$ cat config.mk
export PLATFORM = ihp-sg13g2
export DESIGN_NAME = mul_arbiter
export DESIGN_NICKNAME = d
export VERILOG_FILES = /design/src/rtl/mul_arbiter.sv
export SDC_FILE = /design/constraint.sdc
export NUM_CORES = 1
export LEC_CHECK = 0
export ABC_CLOCK_PERIOD_IN_PS = 1700
export BUFFER_PORTS_ARGS = -buffer_cell sg13g2_buf_1
export CORE_ASPECT_RATIO = 0.75
export CORE_UTILIZATION = 30
export DETAILED_ROUTE_END_ITERATION = 12
export PLACE_DENSITY_LB_ADDON = 0.12
export SLEW_MARGIN = 20
export SYNTH_ARGS = -nofsm -noshare
export SYNTH_HDL_FRONTEND = slang
export SYNTH_SLANG_ARGS = --single-unit
$ cat constraint.sdc
create_clock -name clk -period 1.7 [get_ports clk]
set_input_delay 0.34 -clock clk [delete_from_list [all_inputs] [get_ports clk]]
set_output_delay 0.34 -clock clk [all_outputs]
set_load 0.02 [all_outputs]
$ cat src/rtl/mul_arbiter.sv
// Round-robin arbiter that shares one multiplier between N_REQ requesters.
// It latches the winner's operands and drives the start/done/clear handshake,
// then returns the product, or a timeout error, to the requester that won.
module mul_arbiter #(
    parameter int N_REQ   = 2,
    parameter int WIDTH   = 64,
    parameter int TIMEOUT = 255
) (
    input  logic                     clk,
    input  logic                     reset_n,
    input  logic [N_REQ-1:0]         req,
    input  logic [N_REQ*WIDTH-1:0]   req_a,
    input  logic [N_REQ*WIDTH-1:0]   req_b,
    output logic [N_REQ-1:0]         grant,
    output logic [N_REQ-1:0]         rsp_valid,
    output logic                     rsp_err,
    output logic [2*WIDTH-1:0]       rsp_result,
    output logic                     busy,
    output logic [WIDTH-1:0]         mul_multiplier,
    output logic [WIDTH-1:0]         mul_multiplicand,
    output logic                     mul_op_start,
    output logic                     mul_op_clear,
    input  logic [2*WIDTH-1:0]       mul_result,
    input  logic                     mul_op_done
);

    localparam int PTR_W = (N_REQ > 1) ? $clog2(N_REQ) : 1;
    localparam int WD_W  = (TIMEOUT > 1) ? $clog2(TIMEOUT + 1) : 1;

    typedef enum logic [1:0] {
        S_IDLE,
        S_START,
        S_WAIT,
        S_CLEAR
    } state_t;

    state_t                 r_state;
    logic [PTR_W-1:0]       r_ptr;
    logic [PTR_W-1:0]       r_sel;
    logic [WD_W-1:0]        r_wd;
    logic [N_REQ-1:0]       r_grant;
    logic [N_REQ-1:0]       r_rsp_valid;
    logic                   r_rsp_err;
    logic [2*WIDTH-1:0]     r_rsp_result;
    logic                   r_busy;
    logic [WIDTH-1:0]       r_mult;
    logic [WIDTH-1:0]       r_mcand;
    logic                   r_start;
    logic                   r_clear;

    logic [2*N_REQ-1:0]     w_dbl;
    logic [2*N_REQ-1:0]     w_shift;
    logic [N_REQ-1:0]       w_rot;
    logic                   w_any;
    logic [PTR_W:0]         w_off;
    logic [PTR_W:0]         w_sum;
    logic [PTR_W-1:0]       w_sel;
    logic [PTR_W-1:0]       w_ptr_next;
    logic [WIDTH-1:0]       w_a;
    logic [WIDTH-1:0]       w_b;

    // Rotate the request vector so bit 0 is the slot the pointer names.
    assign w_dbl   = {req, req};
    assign w_shift = w_dbl >> r_ptr;
    assign w_rot   = w_shift[N_REQ-1:0];
    assign w_any   = |req;

    // Round-robin pick: first set request at or above the pointer, wrapping.
    always_comb begin
        // NOTE: every combinational output gets a default first so no latch is inferred.
        w_off = '0;
        for (int k = N_REQ - 1; k >= 0; k--) begin
            if (w_rot[k]) w_off = (PTR_W+1)'(k);
        end
        w_sum = {1'b0, r_ptr} + w_off;
        if (w_sum >= (PTR_W+1)'(N_REQ)) w_sel = PTR_W'(w_sum - (PTR_W+1)'(N_REQ));
        else                            w_sel = PTR_W'(w_sum);
    end

    // Operand mux for the selected slot.
    always_comb begin
        w_a = '0;
        w_b = '0;
        for (int i = 0; i < N_REQ; i++) begin
            if (w_sel == PTR_W'(i)) begin
                w_a = req_a[i*WIDTH +: WIDTH];
                w_b = req_b[i*WIDTH +: WIDTH];
            end
        end
    end

    // The owner's successor becomes the highest-priority slot next time round.
    assign w_ptr_next = (r_sel == PTR_W'(N_REQ - 1)) ? '0 : r_sel + PTR_W'(1);

    // Handshake sequencer: every output is a register updated here.
    always_ff @(posedge clk or negedge reset_n) begin
        if (!reset_n) begin
            r_state      <= S_IDLE;
            r_ptr        <= '0;
            r_sel        <= '0;
            r_wd         <= '0;
            r_grant      <= '0;
            r_rsp_valid  <= '0;
            r_rsp_err    <= 1'b0;
            r_rsp_result <= '0;
            r_busy       <= 1'b0;
            r_mult       <= '0;
            r_mcand      <= '0;
            r_start      <= 1'b0;
            r_clear      <= 1'b0;
        end else begin
            // NOTE: state registers use non-blocking assignments so every update sees pre-edge values.
            case (r_state)
                S_IDLE: begin
                    if (w_any) begin
                        r_sel   <= w_sel;
                        r_grant <= N_REQ'(1) << w_sel;
                        r_busy  <= 1'b1;
                        r_mult  <= w_a;
                        r_mcand <= w_b;
                        r_start <= 1'b1;
                        r_state <= S_START;
                    end
                end
                S_START: begin
                    r_start <= 1'b0;
                    r_wd    <= '0;
                    r_state <= S_WAIT;
                end
                S_WAIT: begin
                    r_wd <= r_wd + WD_W'(1);
                    if (mul_op_done) begin
                        r_rsp_result <= mul_result;
                        r_rsp_err    <= 1'b0;
                        r_rsp_valid  <= r_grant;
                        r_clear      <= 1'b1;
                        r_state      <= S_CLEAR;
                    end else if (r_wd == WD_W'(TIMEOUT - 1)) begin
                        r_rsp_result <= '0;
                        r_rsp_err    <= 1'b1;
                        r_rsp_valid  <= r_grant;
                        r_clear      <= 1'b1;
                        r_state      <= S_CLEAR;
                    end
                end
                S_CLEAR: begin
                    r_clear     <= 1'b0;
                    r_rsp_valid <= '0;
                    r_rsp_err   <= 1'b0;
                    r_grant     <= '0;
                    r_busy      <= 1'b0;
                    r_ptr       <= w_ptr_next;
                    r_state     <= S_IDLE;
                end
                default: r_state <= S_IDLE;
            endcase
        end
    end

    assign grant            = r_grant;
    assign rsp_valid        = r_rsp_valid;
    assign rsp_err          = r_rsp_err;
    assign rsp_result       = r_rsp_result;
    assign busy             = r_busy;
    assign mul_multiplier   = r_mult;
    assign mul_multiplicand = r_mcand;
    assign mul_op_start     = r_start;
    assign mul_op_clear     = r_clear;

endmodule

Yosys cells after proc, flatten, opt, wreduce, memory -nomap -nowiden. Index checks and enable logic that the tools add are counted.

Register bits: 276. Output and inout port bits: 264. Word-level logic and storage cells: 65.

Add/subtract/negate cells: 4. Order comparisons: 1. Equality and inequality tests: 6. Shift-type cells: 2. Mux-type cells: 26. Reductions and logical operators: 13.

Operators with widths (number): 2-to-1 mux 128 bit (2); 2-to-1 mux 64 bit (2); case mux 8 bit (2 select lines) (1); 2-to-1 mux 2 bit (6); AND reduction 2 bit (6); nonzero test 2 bit (5); adder 8 x 1 -> 8 bit (second input constant) (1); == test 8 bit (second input constant) (1); 2-to-1 mux 1 bit (8); case mux 1 bit (2 select lines) (4); case mux 2 bit (2 select lines) (2); case mux 2 bit (4 select lines) (1); == test 2 bit (second input constant) (2); >> shifter 4 x 1 -> 2 bit (1); != test 3 bit (second input constant) (1); adder 1 x 1 -> 2 bit (1); == test 2 x 1 -> 1 bit (second input constant) (1); greater-or-equal comparator 2 bit (second input constant) (1); zero test 2 bit (1); != test 2 bit (second input constant) (1); OR reduction 2 bit (1); left shift 1 x 1 -> 2 bit (first input constant) (1); adder 1 bit (second input constant) (1); subtractor 1 bit (second input constant) (1).

Longest topological paths before layout. Gate-level depths: netlist of run 1.

Depth after elaboration: 9. Depth in mapped cells: 8.

Worst setup path after synthesis of run 1. Ideal clock, no wire load.

Path type: input-to-reg. From: input port req[1]. To: register r_mult[55], in the netlist mul_multiplier[55]. Setup time: 0.126 ns. Arrival time: 1.008 ns. Required time: 1.574 ns. Path slack: 0.566 ns. Stages on the path: 7. Buffers on the path: 3. Cell sequence: or2_1 -> a21o_1 -> buf_1 -> buf_2 -> buf_1 -> a21oi_1 -> a22oi_1.

Word-level cells in the longest chain between the ends: 7. Elaborated cells on any way between the ends: 10.

Ends and longest elaborated chain: start, declared (line 11) `input logic [N_REQ-1:0] req,`; >> shifter 4 x 1 -> 2 bit (line 64) `assign w_shift = w_dbl >> r_ptr;`; 2-to-1 mux 1 bit (2 in a row) (line 73) `if (w_rot[k]) w_off = (PTR_W+1)'(k);`; adder 1 x 1 -> 2 bit (line 75) `w_sum = {1'b0, r_ptr} + w_off;`; greater-or-equal comparator 2 bit or subtractor 1 bit (tied branches) (line 76) `if (w_sum >= (PTR_W+1)'(N_REQ)) w_sel = PTR_W'(w_sum - (PTR_W+1)'(N_REQ));`; 2-to-1 mux 1 bit (line 76); 2-to-1 mux 64 bit (line 85) `if (w_sel == PTR_W'(i)) begin`; end signal, assigned (line 119) `r_mult <= w_a;`; end, declared (line 46) `logic [WIDTH-1:0] r_mult;`.

Several ways; a longest one is shown, not always the timed one. A chain may end at the register's enable or synchronous reset.

Final worst setup path of run 1.
From: register r_wd[5]. To: register r_rsp_result[28], in the netlist rsp_result[28].

Word-level cells in the longest chain between the ends: 3.

Ends and longest elaborated chain: start, declared (line 40) `logic [WD_W-1:0] r_wd;`; start signal, assigned (line 131) `r_wd <= r_wd + WD_W'(1);`; == test 8 bit (line 138) `end else if (r_wd == WD_W'(TIMEOUT - 1)) begin`; nonzero test 2 bit (no line); AND reduction 2 bit (no line); end signal, assigned (line 133) `r_rsp_result <= mul_result;`; end, declared (line 44) `logic [2*WIDTH-1:0] r_rsp_result;`.

No other way between the ends.

==> metrics.log, run 1 <==
[metrics] number of gates resized after cts: 0
[metrics] first-pass GRT wire length: 97,600 um
[metrics] register bit count reported by yosys: 276
[metrics] initial core utilization: 0.305
[metrics] Seq pwr share: 0.490
[metrics] max-slew violation count: 0
[metrics] pins over their fanout limit: 0
[metrics] unrepaired setup endpoints after global routing: no
[metrics] clock-pin slew reported for the worst setup and hold paths after clock tree synthesis: 0.03 ns
[metrics] final wirelength: 68,800 um
[metrics] full die area: 96,400 sq um
[metrics] post-detailed-route DRC marker count: 0
[metrics] outcome: finished clean
[metrics] worst path required time: 1.85 ns
[metrics] worst hold slack across all endpoints: 0.236 ns
[metrics] y dimension of the die: 273 um
[metrics] Syn-to-layout area delta: 32.6%
[metrics] mux contribution to synthesized area: 0.00160
[metrics] vias in the first global route: 12,800
[metrics] fraction of power spent switching nets: 0.293
[metrics] DR WL/cell: 33.3 um
[metrics] number of buffers inserted for hold repair after clock tree synthesis: 0
[metrics] post-synth design cell area: 22,700 sq um
[metrics] ys flop type: dfrbpq_1
[metrics] sequential-to-total area share from yosys stat: 0.595
[metrics] Max-cap violations: 0
[metrics] synthesized area per cell: 18.3 sq um
[metrics] maximum number of pins on one net before global-route repair: 9
[metrics] area share of and/or/nand/nor cells after synthesis: 0.115
[metrics] half-perimeter wire length after detailed placement: 57,800 um
[metrics] cell at the root of the clock tree: buf_16
[metrics] share of the cycle needed by the critical path after routing: 0.830
[metrics] total Metal3 wirelength after detailed routing: 36,800 um
[metrics] Metal2 wire length: 31,300 um
[metrics] global-route usage over all layers: 0.0899
[metrics] post-CTS setup buffer count: 0
[metrics] Port Buffer Count: 652
[metrics] count of distinct cell types in the synthesized netlist: 29
[metrics] power spent charging and discharging nets: 8.40 mW
[metrics] setup TNS: 0 ns
[metrics] total design power: 28.6 mW
[metrics] CTS tree: built
[metrics] fmax: 709 MHz
[metrics] Leakage Power: 2930 nW
[metrics] XOR/XNOR Fraction of Synth Area: 0
[metrics] router iterations before antenna repair: 5
[metrics] number of setup violations in the final report: 0
[metrics] portion of synthesized cell area occupied by the leading cell type: 0.595
[metrics] biggest area contributors in the synthesized netlist: dfrbpq_1 (60%), a21o_1 (7.4%), a22oi_1 (6.1%)
[metrics] Die W: 353 um
[metrics] Syn Inst Count: 1,241
[metrics] most frequent cells after synthesis: dfrbpq_1 (276), nand2_1 (139), inv_1 (137), a21oi_1 (135), and2_1 (135)
[metrics] fraction of the mapped netlist area in compound gates: 0.196
[metrics] Worst Clk Skew: 0.00938 ns
[metrics] Clock Sinks: 276
[metrics] Comb power frac: 0.290
[metrics] fraction of layout cells with a size suffix above 1: 0.0397
[metrics] later-pin clock latency in the skew report: 0.27 ns
[metrics] internal power contribution: 20.2 mW
[metrics] Worst setup SP type: flop
[metrics] Metal4 wire len: 640 um
[metrics] dominant cell type by area after synthesis: dfrbpq_1
[metrics] Core Rows: 62
[metrics] Top Ports: 653
[metrics] detailed-route via count: 11,400
[metrics] share of power burned in the clock network: 0.219
[metrics] area inside the core boundary: 74,400 sq um
[metrics] number of inserted diodes: 0
[metrics] main combinational cell family by area after synthesis: compound AO/OA/AOI/OAI gates
[metrics] antenna violations before repair: 0
[metrics] class of the most critical hold timing path: in -> reg
[metrics] worst IR drop on VDD: 18.6 mV
[metrics] Synth Warn #: 1
[metrics] final layout net count: 2,448
[metrics] arrival time of data at the critical path endpoint: 1.56 ns
[metrics] Pwr per Cell Area: 951 nW/um^2
[metrics] Worst Max-Slew Pin Slew: 0.249 ns
[metrics] drt first-iter violations: 373
[metrics] Hold Violations, Final: 0
[metrics] final RePlAce weighted congestion: 0.628
[metrics] normalized max-slew margin: 0.901
[metrics] buffers from clock root to sink, at most: 3
[metrics] detailed-route vias per instance: 5.51
[metrics] most common cell in the synthesized netlist: dfrbpq_1
[metrics] time the final worst path needs with I/O delays and setup: 1.41 ns
[metrics] H-Tree Depth: 3
[metrics] total global routing overflow: 0
[metrics] net count after synthesis: 1,630
[metrics] maximum fanout along the worst path: 8
[metrics] Inserted Clock Buffers: 44
[metrics] number of nets with antenna violations after routing: 0
[metrics] Taps Inserted: 0
[metrics] Setup crit end kind: flop
[metrics] start-to-end type of the worst setup path: reg -> reg
## layout by cell type, fill, tap and decap left out
cell type and count:
buf_1 844, dfrbpq_1 276, nand2_1 139, inv_1 137
and2_1 135, a21oi_1 135, a21o_1 132, a22oi_1 128
buf_16 49, buf_2 20, o21ai_1 15, nand3_1 10
buf_8 7, nor2_1 5, nor2b_1 5, nand4_1 4
nand2b_1 4, nor3_1 2, or2_1 2, a221oi_1 2
mux2_1 2, buf_4 2, nor4_2 1, nor2b_2 1
nor2_2 1, and3_1 1, and4_1 1, nor4_1 1
or4_1 1, inv_4 1
## routing by layer
metal   vias up  track usage  part of all wire
Metal5        -            0                 0
Metal3       83        0.175              0.54
Metal1     6021            -                 -
Metal4        0      0.00124            0.0093
Metal2     5260        0.183              0.46
## stage by stage
stage,worst slack (ns),area [sq um],std cells,util
after global placement,0.204,27900,2013,0.375
after floorplan,0.566,22700,1241,-
after detailed placement,0.142,27900,2013,0.375
final,0.289,30100,2063,0.405
after CTS,0.241,30100,2063,0.405
after global routing,0.112,30100,2063,0.405
## power groups by stage
stage                     sequential, mW  combinational (mW)  clock (mW)
after floorplan                     15.4                3.70           0
after global placement              14.1                8.41           0
after detailed placement            14.1                8.48           0
after CTS                           14.1                8.45        6.38
after global routing                14.3                9.21        6.63
final                               14.0                8.32        6.28
## area by class of cell
cell class / instances / area (sq um)
clock buffer: 49 / 2220
clock inverter: 1 / 10.9
fill: 4679 / 44200
inverter: 137 / 746
multi-input combinational: 727 / 7120
sequential: 276 / 13500
timing repair buffer: 873 / 6500
## path summary, 6_finish.rpt
kind / startpoint / to / slack (ns) / depth (start not counted)
max in group asynchronous: reset_n / rsp_result[16] / 0.76 / 5
min in group asynchronous: reset_n / rsp_result[77] / 0.52 / 3
worst min-delay path: req_b[25] / mul_multiplicand[25] / 0.24 / 3
worst max-delay path: r_wd[5] / rsp_result[28] / 0.29 / 7
worst min register to register: r_sel / r_ptr / 0.28 / 1
worst max register to register: r_wd[5] / rsp_result[28] / 0.29 / 7
## state kept, by name (all words and copies together), names as in the netlist
signal,flops
mul_op_start,1
busy,1
rsp_err,1
mul_op_clear,1
rsp_valid,2
rsp_result,128
r_wd,8
grant,2
r_ptr,1
mul_multiplicand,64
r_state,2
r_sel,1
mul_multiplier,64
## cell families (layout without fill, tap and decap cells)
kind of cell           count (synthesis)  in the layout
flip-flops                           276            276
buffers and inverters                238           1060
AND/OR/NAND/NOR                      313            313
AO/OA/AOI/OAI                        412            412
multiplexers                           2              2
## worst max-delay path, cell delays in order, from the launching register on
cell      delay (ns)
dfrbpq_1        0.24
nand4_1         0.17
nor4_2          0.21
o21ai_1         0.09
buf_4           0.11
buf_1           0.14
buf_1           0.18
a21o_1          0.15
Note: power is estimated with default switching activity, not from simulation.
==> run 2: changes to the inputs <==
- ABC_CLOCK_PERIOD_IN_PS: 1700 -> 1200
- clock period: 1.7 -> 1.2 ns (I/O delays scaled with it)
==> run 2 against run 1 <==
  * Die area is the same
  * Combinational power is 54% higher
  * Sequential cell count did not move
  * First-iteration DRC count up 4.8%
  * Clock skew down 0.0041 ns
  * Register-to-register slack lost 0.22 ns
  * Hold slack got worse by 0.10 ns
  * Via count is 0.40% higher
  * Sequential share of layout area decreased by 1.4 points
  * Power rose by 45%
  * Worst setup slack worse by 0.22 ns
  * Critical path depth unchanged
  * Largest cell class unchanged
==> metrics.log, run 2 (synthesis results as in run 1) <==
[metrics] outcome: finished clean
[metrics] clock-pin slew reported for the worst setup and hold paths after clock tree synthesis: 0.03 ns
[metrics] DP Worst Slack: -0.160 ns
[metrics] Hold Crit Endpoint: mul_multiplier[55]
[metrics] final layout net count: 2,475
[metrics] cell at the root of the clock tree: buf_16
[metrics] cell repeated most along the worst path: buf_4
[metrics] number of setup violations in the final report: 0
[metrics] stage delay of the slowest cell on the critical path: 0.18 ns
[metrics] time the final worst path needs with I/O delays and setup: 1.13 ns
[metrics] total global routing overflow: 0
[metrics] Inserted Clock Buffers: 44
[metrics] drt first-iter violations: 391
[metrics] share of the cycle needed by the critical path after routing: 0.940
[metrics] Worst Clk Skew: 0.00530 ns
[metrics] post-route setup slack: 0.0715 ns
[metrics] Top Ports: 653
[metrics] Hold Violations, Final: 0
[metrics] max reg flops: 128
[metrics] start-to-end type of the worst setup path: reg -> reg
[metrics] maximum number of pins on one net before global-route repair: 9
[metrics] Clock Sinks: 276
[metrics] Worst setup SP type: flop
[metrics] final RePlAce weighted congestion: 0.625
[metrics] Worst Min Path Start: req_a[55]
[metrics] final design utilization: 0.419
[metrics] router iterations before antenna repair: 4
[metrics] area of combinational cells with multiple inputs: 7130 sq um
[metrics] buffers from clock root to sink, at most: 3
[metrics] Core Rows: 62
[metrics] initial core utilization: 0.305
[metrics] Max-cap violations: 0
[metrics] most common cell after layout, fill and taps aside: buf_1
[metrics] half-perimeter wire length after detailed placement: 57,900 um
[metrics] max-slew violation count: 0
[metrics] count of filler cells inserted in the layout: 4,624
[metrics] total placed cells including tap cells: 2,036
[metrics] post-route design area: 31,100 sq um
[metrics] Setup crit end kind: flop
[metrics] fmax: 886 MHz
[metrics] detailed-route vias per instance: 5.46
[metrics] Final Instance Count excl. Fillers: 2,090
[metrics] post-detailed-route DRC marker count: 0
[metrics] DR WL/cell: 32.7 um
[metrics] y dimension of the die: 273 um
[metrics] worst IR drop on VDD: 22.0 mV
[metrics] critical register-to-register path startpoint: r_wd[7]
[metrics] maximum fanout along the worst path: 8
[metrics] number of nets with antenna violations after routing: 0
[metrics] normalized max-slew margin: 0.906
[metrics] number of buffers inserted for hold repair after clock tree synthesis: 0
[metrics] critical path's slowest cell: dfrbpq_1
[metrics] worst path required time: 1.35 ns
[metrics] H-Tree Depth: 3
[metrics] class of the most critical hold timing path: in -> reg
[metrics] CTS tree: built
[metrics] detailed-route via count: 11,400
[metrics] Taps Inserted: 0
[metrics] total design power: 41.5 mW
[metrics] Worst Max-Slew Pin Slew: 0.236 ns
[metrics] worst hold slack across all endpoints: 0.134 ns
[metrics] final wirelength: 68,400 um
[metrics] area inside the core boundary: 74,400 sq um
[metrics] Pwr per Cell Area: 1330 nW/um^2
[metrics] arrival time of data at the critical path endpoint: 1.28 ns
[metrics] most frequent cells in the layout: buf_1 (782), dfrbpq_1 (274), nand2_1 (139)
[metrics] pins over their fanout limit: 0
[metrics] cell-by-cell trace of the critical path: nand4_1, nor4_2, o21ai_1, buf_8, buf_4, buf_4, a21o_1
[metrics] fraction of layout cells with a size suffix above 1: 0.0842
[metrics] later-pin clock latency in the skew report: 0.27 ns
[metrics] Die W: 353 um
[metrics] number of inserted diodes: 0
[metrics] unrepaired setup endpoints after global routing: yes
[metrics] number of cells on the worst reg-to-reg path: 7
[metrics] first-pass GRT wire length: 97,400 um
[metrics] global-route usage over all layers: 0.0896
[metrics] vias in the first global route: 13,000
[metrics] Worst Hold Depth: 3
[metrics] full die area: 96,400 sq um
[metrics] antenna violations before repair: 0
[metrics] Port Buffer Count: 652
[metrics] placed cell area: 28,800 sq um
[metrics] setup TNS: 0 ns
[metrics] FF/Latch Area: 13,500 sq um
[metrics] worst reg-to-reg setup slack: 0.07 ns
[metrics] Crit Reg-Reg Endpoint: rsp_result[6]
[metrics] Syn-to-layout area delta: 37.1%
[metrics] Leakage Power: 2890 nW
run 2: cell types whose count changed in the layout (fill, tap and decap cells not counted), sizes merged:
cell / delta
buf: +27
run 2: area by class of cell:
type                    count  share of cell area
flip-flops and latches    276               0.434
repair buffers            900               0.241
multi-input cells         727               0.229
clock buffers              49              0.0714
inverters                 137              0.0240
clock inverters             1            0.000350
run 2: per-layer routing:
| layer | GRT usage | vias to the layer above | wire length (um) |
|---|---|---|---|
| Metal1 | - | 6082 | - |
| Metal2 | 0.186 | 5217 | 31400 |
| Metal3 | 0.171 | 108 | 36200 |
| Metal4 | 0.00173 | 2 | 868 |
| Metal5 | 0 | - | 26 |
run 2: repair_timing:
action	4_1_cts	5_1_grt
resized for setup	6	19
setup endpoints to repair	47	145
setup buffers	3	2
pin swaps	3	2
hold endpoints to repair	0	0
run 2: critical path: cells and delay by family (launching register included):
family	cells	cell delay, ns
AND/OR/NAND/NOR	2	0.27
flip-flops	1	0.18
AO/OA/AOI/OAI	2	0.25
buffers and inverters	3	0.32
run 2: report_power, final:
part,internal (mW),total (mW),switching (mW)
combinational,5.20,12.8,7.57
clock,5.94,8.84,2.89
sequential,18.3,19.9,1.58
total,29.5,41.5,12.0
run 2: worst max-delay path by stage:
| stage | slack, ns | from | endpoint |
|---|---|---|---|
| after global placement | -0.17 | req[0] | mul_multiplier[46] |
| final | 0.07 | r_wd[7] | rsp_result[6] |
| after global routing | -0.01 | r_wd[7] | rsp_result[10] |
| after detailed placement | -0.16 | req[0] | mul_multiplier[21] |
| after floorplan | 0.09 | r_wd[5] | rsp_result[0] |
| after CTS | 0.003 | r_wd[7] | rsp_result[19] |
==> run 3: changes to the inputs <==
- ABC_CLOCK_PERIOD_IN_PS: 1200 -> 1000
- clock period: 1.2 -> 1 ns (I/O delays scaled with it)
==> run 3 against run 2 <==
  * The flow now finishes with violations (negative setup slack)
  * Sequential share of layout area decreased by 5.3 points
  * Largest power group unchanged
  * Hold slack lost 0.037 ns
  * Combinational power up 61%
  * Critical endpoint is now rsp_result[99]
  * Clock power grew 20%
==> metrics.log, run 3 (synthesis results as in run 1) <==
[metrics] outcome: complete, but fails checks
[metrics] violations in the final reports: negative setup slack
[metrics] Hold Violations, Final: 0
[metrics] cell at the root of the clock tree: buf_16
[metrics] antenna violations before repair: 0
[metrics] Die W: 353 um
[metrics] critical path's slowest cell: dfrbpq_1
[metrics] gate family responsible for the most delay along the worst path: buffers and inverters
[metrics] start-to-end type of the worst setup path: reg -> reg
[metrics] maximum number of pins on one net before global-route repair: 9
[metrics] placed cell area: 29,400 sq um
[metrics] Clock Sinks: 276
[metrics] max-slew violation count: 0
[metrics] fraction of layout cells with a size suffix above 1: 0.212
[metrics] Leakage Power: 2750 nW
[metrics] Inserted Clock Buffers: 44
[metrics] detailed-route vias per instance: 5.53
[metrics] initial core utilization: 0.305
[metrics] Worst Max-Slew Pin Slew: 0.240 ns
[metrics] Port Buffer Count: 652
[metrics] buffers from clock root to sink, at most: 3
[metrics] y dimension of the die: 273 um
[metrics] unrepaired setup endpoints after global routing: yes
[metrics] half-perimeter wire length after detailed placement: 58,100 um
[metrics] pins over their fanout limit: 0
[metrics] final wirelength: 70,700 um
[metrics] number of cells on the worst reg-to-reg path: 7
[metrics] worst IR drop on VDD: 28.5 mV
[metrics] share of the cycle needed by the critical path after routing: 1.15
[metrics] class of the most critical hold timing path: in -> reg
[metrics] vias in the first global route: 13,100
[metrics] Metal2 wire length: 34,800 um
[metrics] worst reg-to-reg setup slack: -0.15 ns
[metrics] H-Tree Depth: 3
[metrics] critical register-to-register path startpoint: r_wd[7]
[metrics] time the final worst path needs with I/O delays and setup: 1.15 ns
[metrics] Top Ports: 653
[metrics] Pwr per Cell Area: 1550 nW/um^2
[metrics] clock-pin slew reported for the worst setup and hold paths after clock tree synthesis: 0.02 ns
[metrics] total global routing overflow: 0
[metrics] cell-by-cell trace of the critical path: nand4_1, nor4_2, o21ai_1, buf_8, buf_1, buf_4, a21o_1
[metrics] router iterations before antenna repair: 4
[metrics] post-route setup slack: -0.149 ns
[metrics] number of nets with antenna violations after routing: 0
[metrics] most frequent cells in the layout: buf_1 (724), dfrbpq_1 (273), inv_1 (137)
[metrics] final RePlAce weighted congestion: 0.637
[metrics] Metal4 wire len: 897 um
[metrics] stage delay of the slowest cell on the critical path: 0.18 ns
[metrics] DR WL/cell: 33.1 um
[metrics] number of inserted diodes: 0
[metrics] Worst setup SP type: flop
[metrics] drt first-iter violations: 436
[metrics] global-route usage over all layers: 0.0913
[metrics] worst path buffer plus inverter count: 3
[metrics] CTS tree: built
[metrics] max reg flops: 128
[metrics] most common cell after layout, fill and taps aside: buf_1
[metrics] detailed-route via count: 11,800
[metrics] arrival time of data at the critical path endpoint: 1.30 ns
[metrics] Core Rows: 62
[metrics] Max-cap violations: 0
[metrics] later-pin clock latency in the skew report: 0.27 ns
[metrics] post-route design area: 35,500 sq um
[metrics] Setup crit end kind: flop
[metrics] Worst Hold Depth: 3
[metrics] total Metal3 wirelength after detailed routing: 35,000 um
[metrics] top metal layer carrying routed signals: Metal4
[metrics] worst path required time: 1.15 ns
[metrics] post-detailed-route DRC marker count: 0
[metrics] final layout net count: 2,519
[metrics] Hold Crit Endpoint: mul_multiplier[54]
[metrics] number of setup violations in the final report: 156
[metrics] fmax: 870 MHz
[metrics] total design power: 55.1 mW
[metrics] normalized max-slew margin: 0.904
[metrics] Taps Inserted: 0
[metrics] maximum fanout along the worst path: 7
[metrics] area inside the core boundary: 74,400 sq um
[metrics] Syn-to-layout area delta: 56.2%
[metrics] full die area: 96,400 sq um
[metrics] first-pass GRT wire length: 100,000 um
[metrics] setup TNS: -15.11 ns
[metrics] Crit Reg-Reg Endpoint: rsp_result[99]
[metrics] Worst Clk Skew: 0.00886 ns
[metrics] count of filler cells inserted in the layout: 4,296
[metrics] Worst Min Path Start: req_a[54]
[metrics] logic depth of the worst path, buffers included: 7
run 3: changes by cell type in the layout (fill, tap and decap cells not counted), sizes merged:
cell / before / now
buf: 949 / 993
run 3: how the worst max path moves through the flow:
| stage | from | end | slack [ns] |
|---|---|---|---|
| floorplan | r_wd[5] | rsp_result[0] | -0.08 |
| global placement | req[1] | mul_multiplicand[34] | -0.24 |
| detailed placement | req[1] | mul_multiplicand[11] | -0.71 |
| CTS | r_wd[7] | rsp_result[14] | -0.14 |
| global route | r_wd[6] | rsp_result[14] | -0.25 |
| finish | r_wd[7] | rsp_result[99] | -0.15 |
run 3: area by class of cell:
type                       instances  area (sq um)  share of cell area
clock buffer                      49          2220              0.0626
timing repair buffer             944         11000               0.310
sequential                       276         13500               0.381
clock inverter                     1          10.9            0.000307
inverter                         137           746              0.0210
multi-input combinational        727          7970               0.224
run 3: through the flow:
step / setup slack, ns / cells / util / hold WS (ns)
after floorplan: -0.0762 / 1241 / - / 0.257
after global placement: -0.237 / 2042 / 0.396 / 0.282
after detailed placement: -0.713 / 2045 / 0.396 / 0.278
after CTS: -0.143 / 2127 / 0.463 / 0.0223
after global routing: -0.250 / 2134 / 0.477 / 0.0226
final: -0.149 / 2134 / 0.477 / 0.0968
run 3: repair_timing:
action                                  4_1_cts  5_1_grt
resized for setup                           296      116
setup buffers                                33       33
hold endpoints to repair                      0        0
hold buffers                                  0        0
endpoints found under the setup margin      250      271
pin swaps                                   150      166
run 3: tightest hold or removal path, delay by kind of cell:
kind / cells / cell delay [ns]
buffers and inverters: 1 / 0.05
AOI/OAI and AO/OA: 1 / 0.05
and+or+nand+nor: 1 / 0.03
run 3: routing by layer:
layer | vias to the layer above | track usage
Metal4 | 0 | 0.000665
Metal1 | 6184 | -
Metal5 | - | 0
Metal3 | 99 | 0.165
Metal2 | 5508 | 0.202
run 3: power breakdown:
part,total (mW),switching (mW),internal (mW)
combinational,20.6,10.3,10.3
sequential,23.9,1.87,22.0
clock,10.6,3.50,7.13
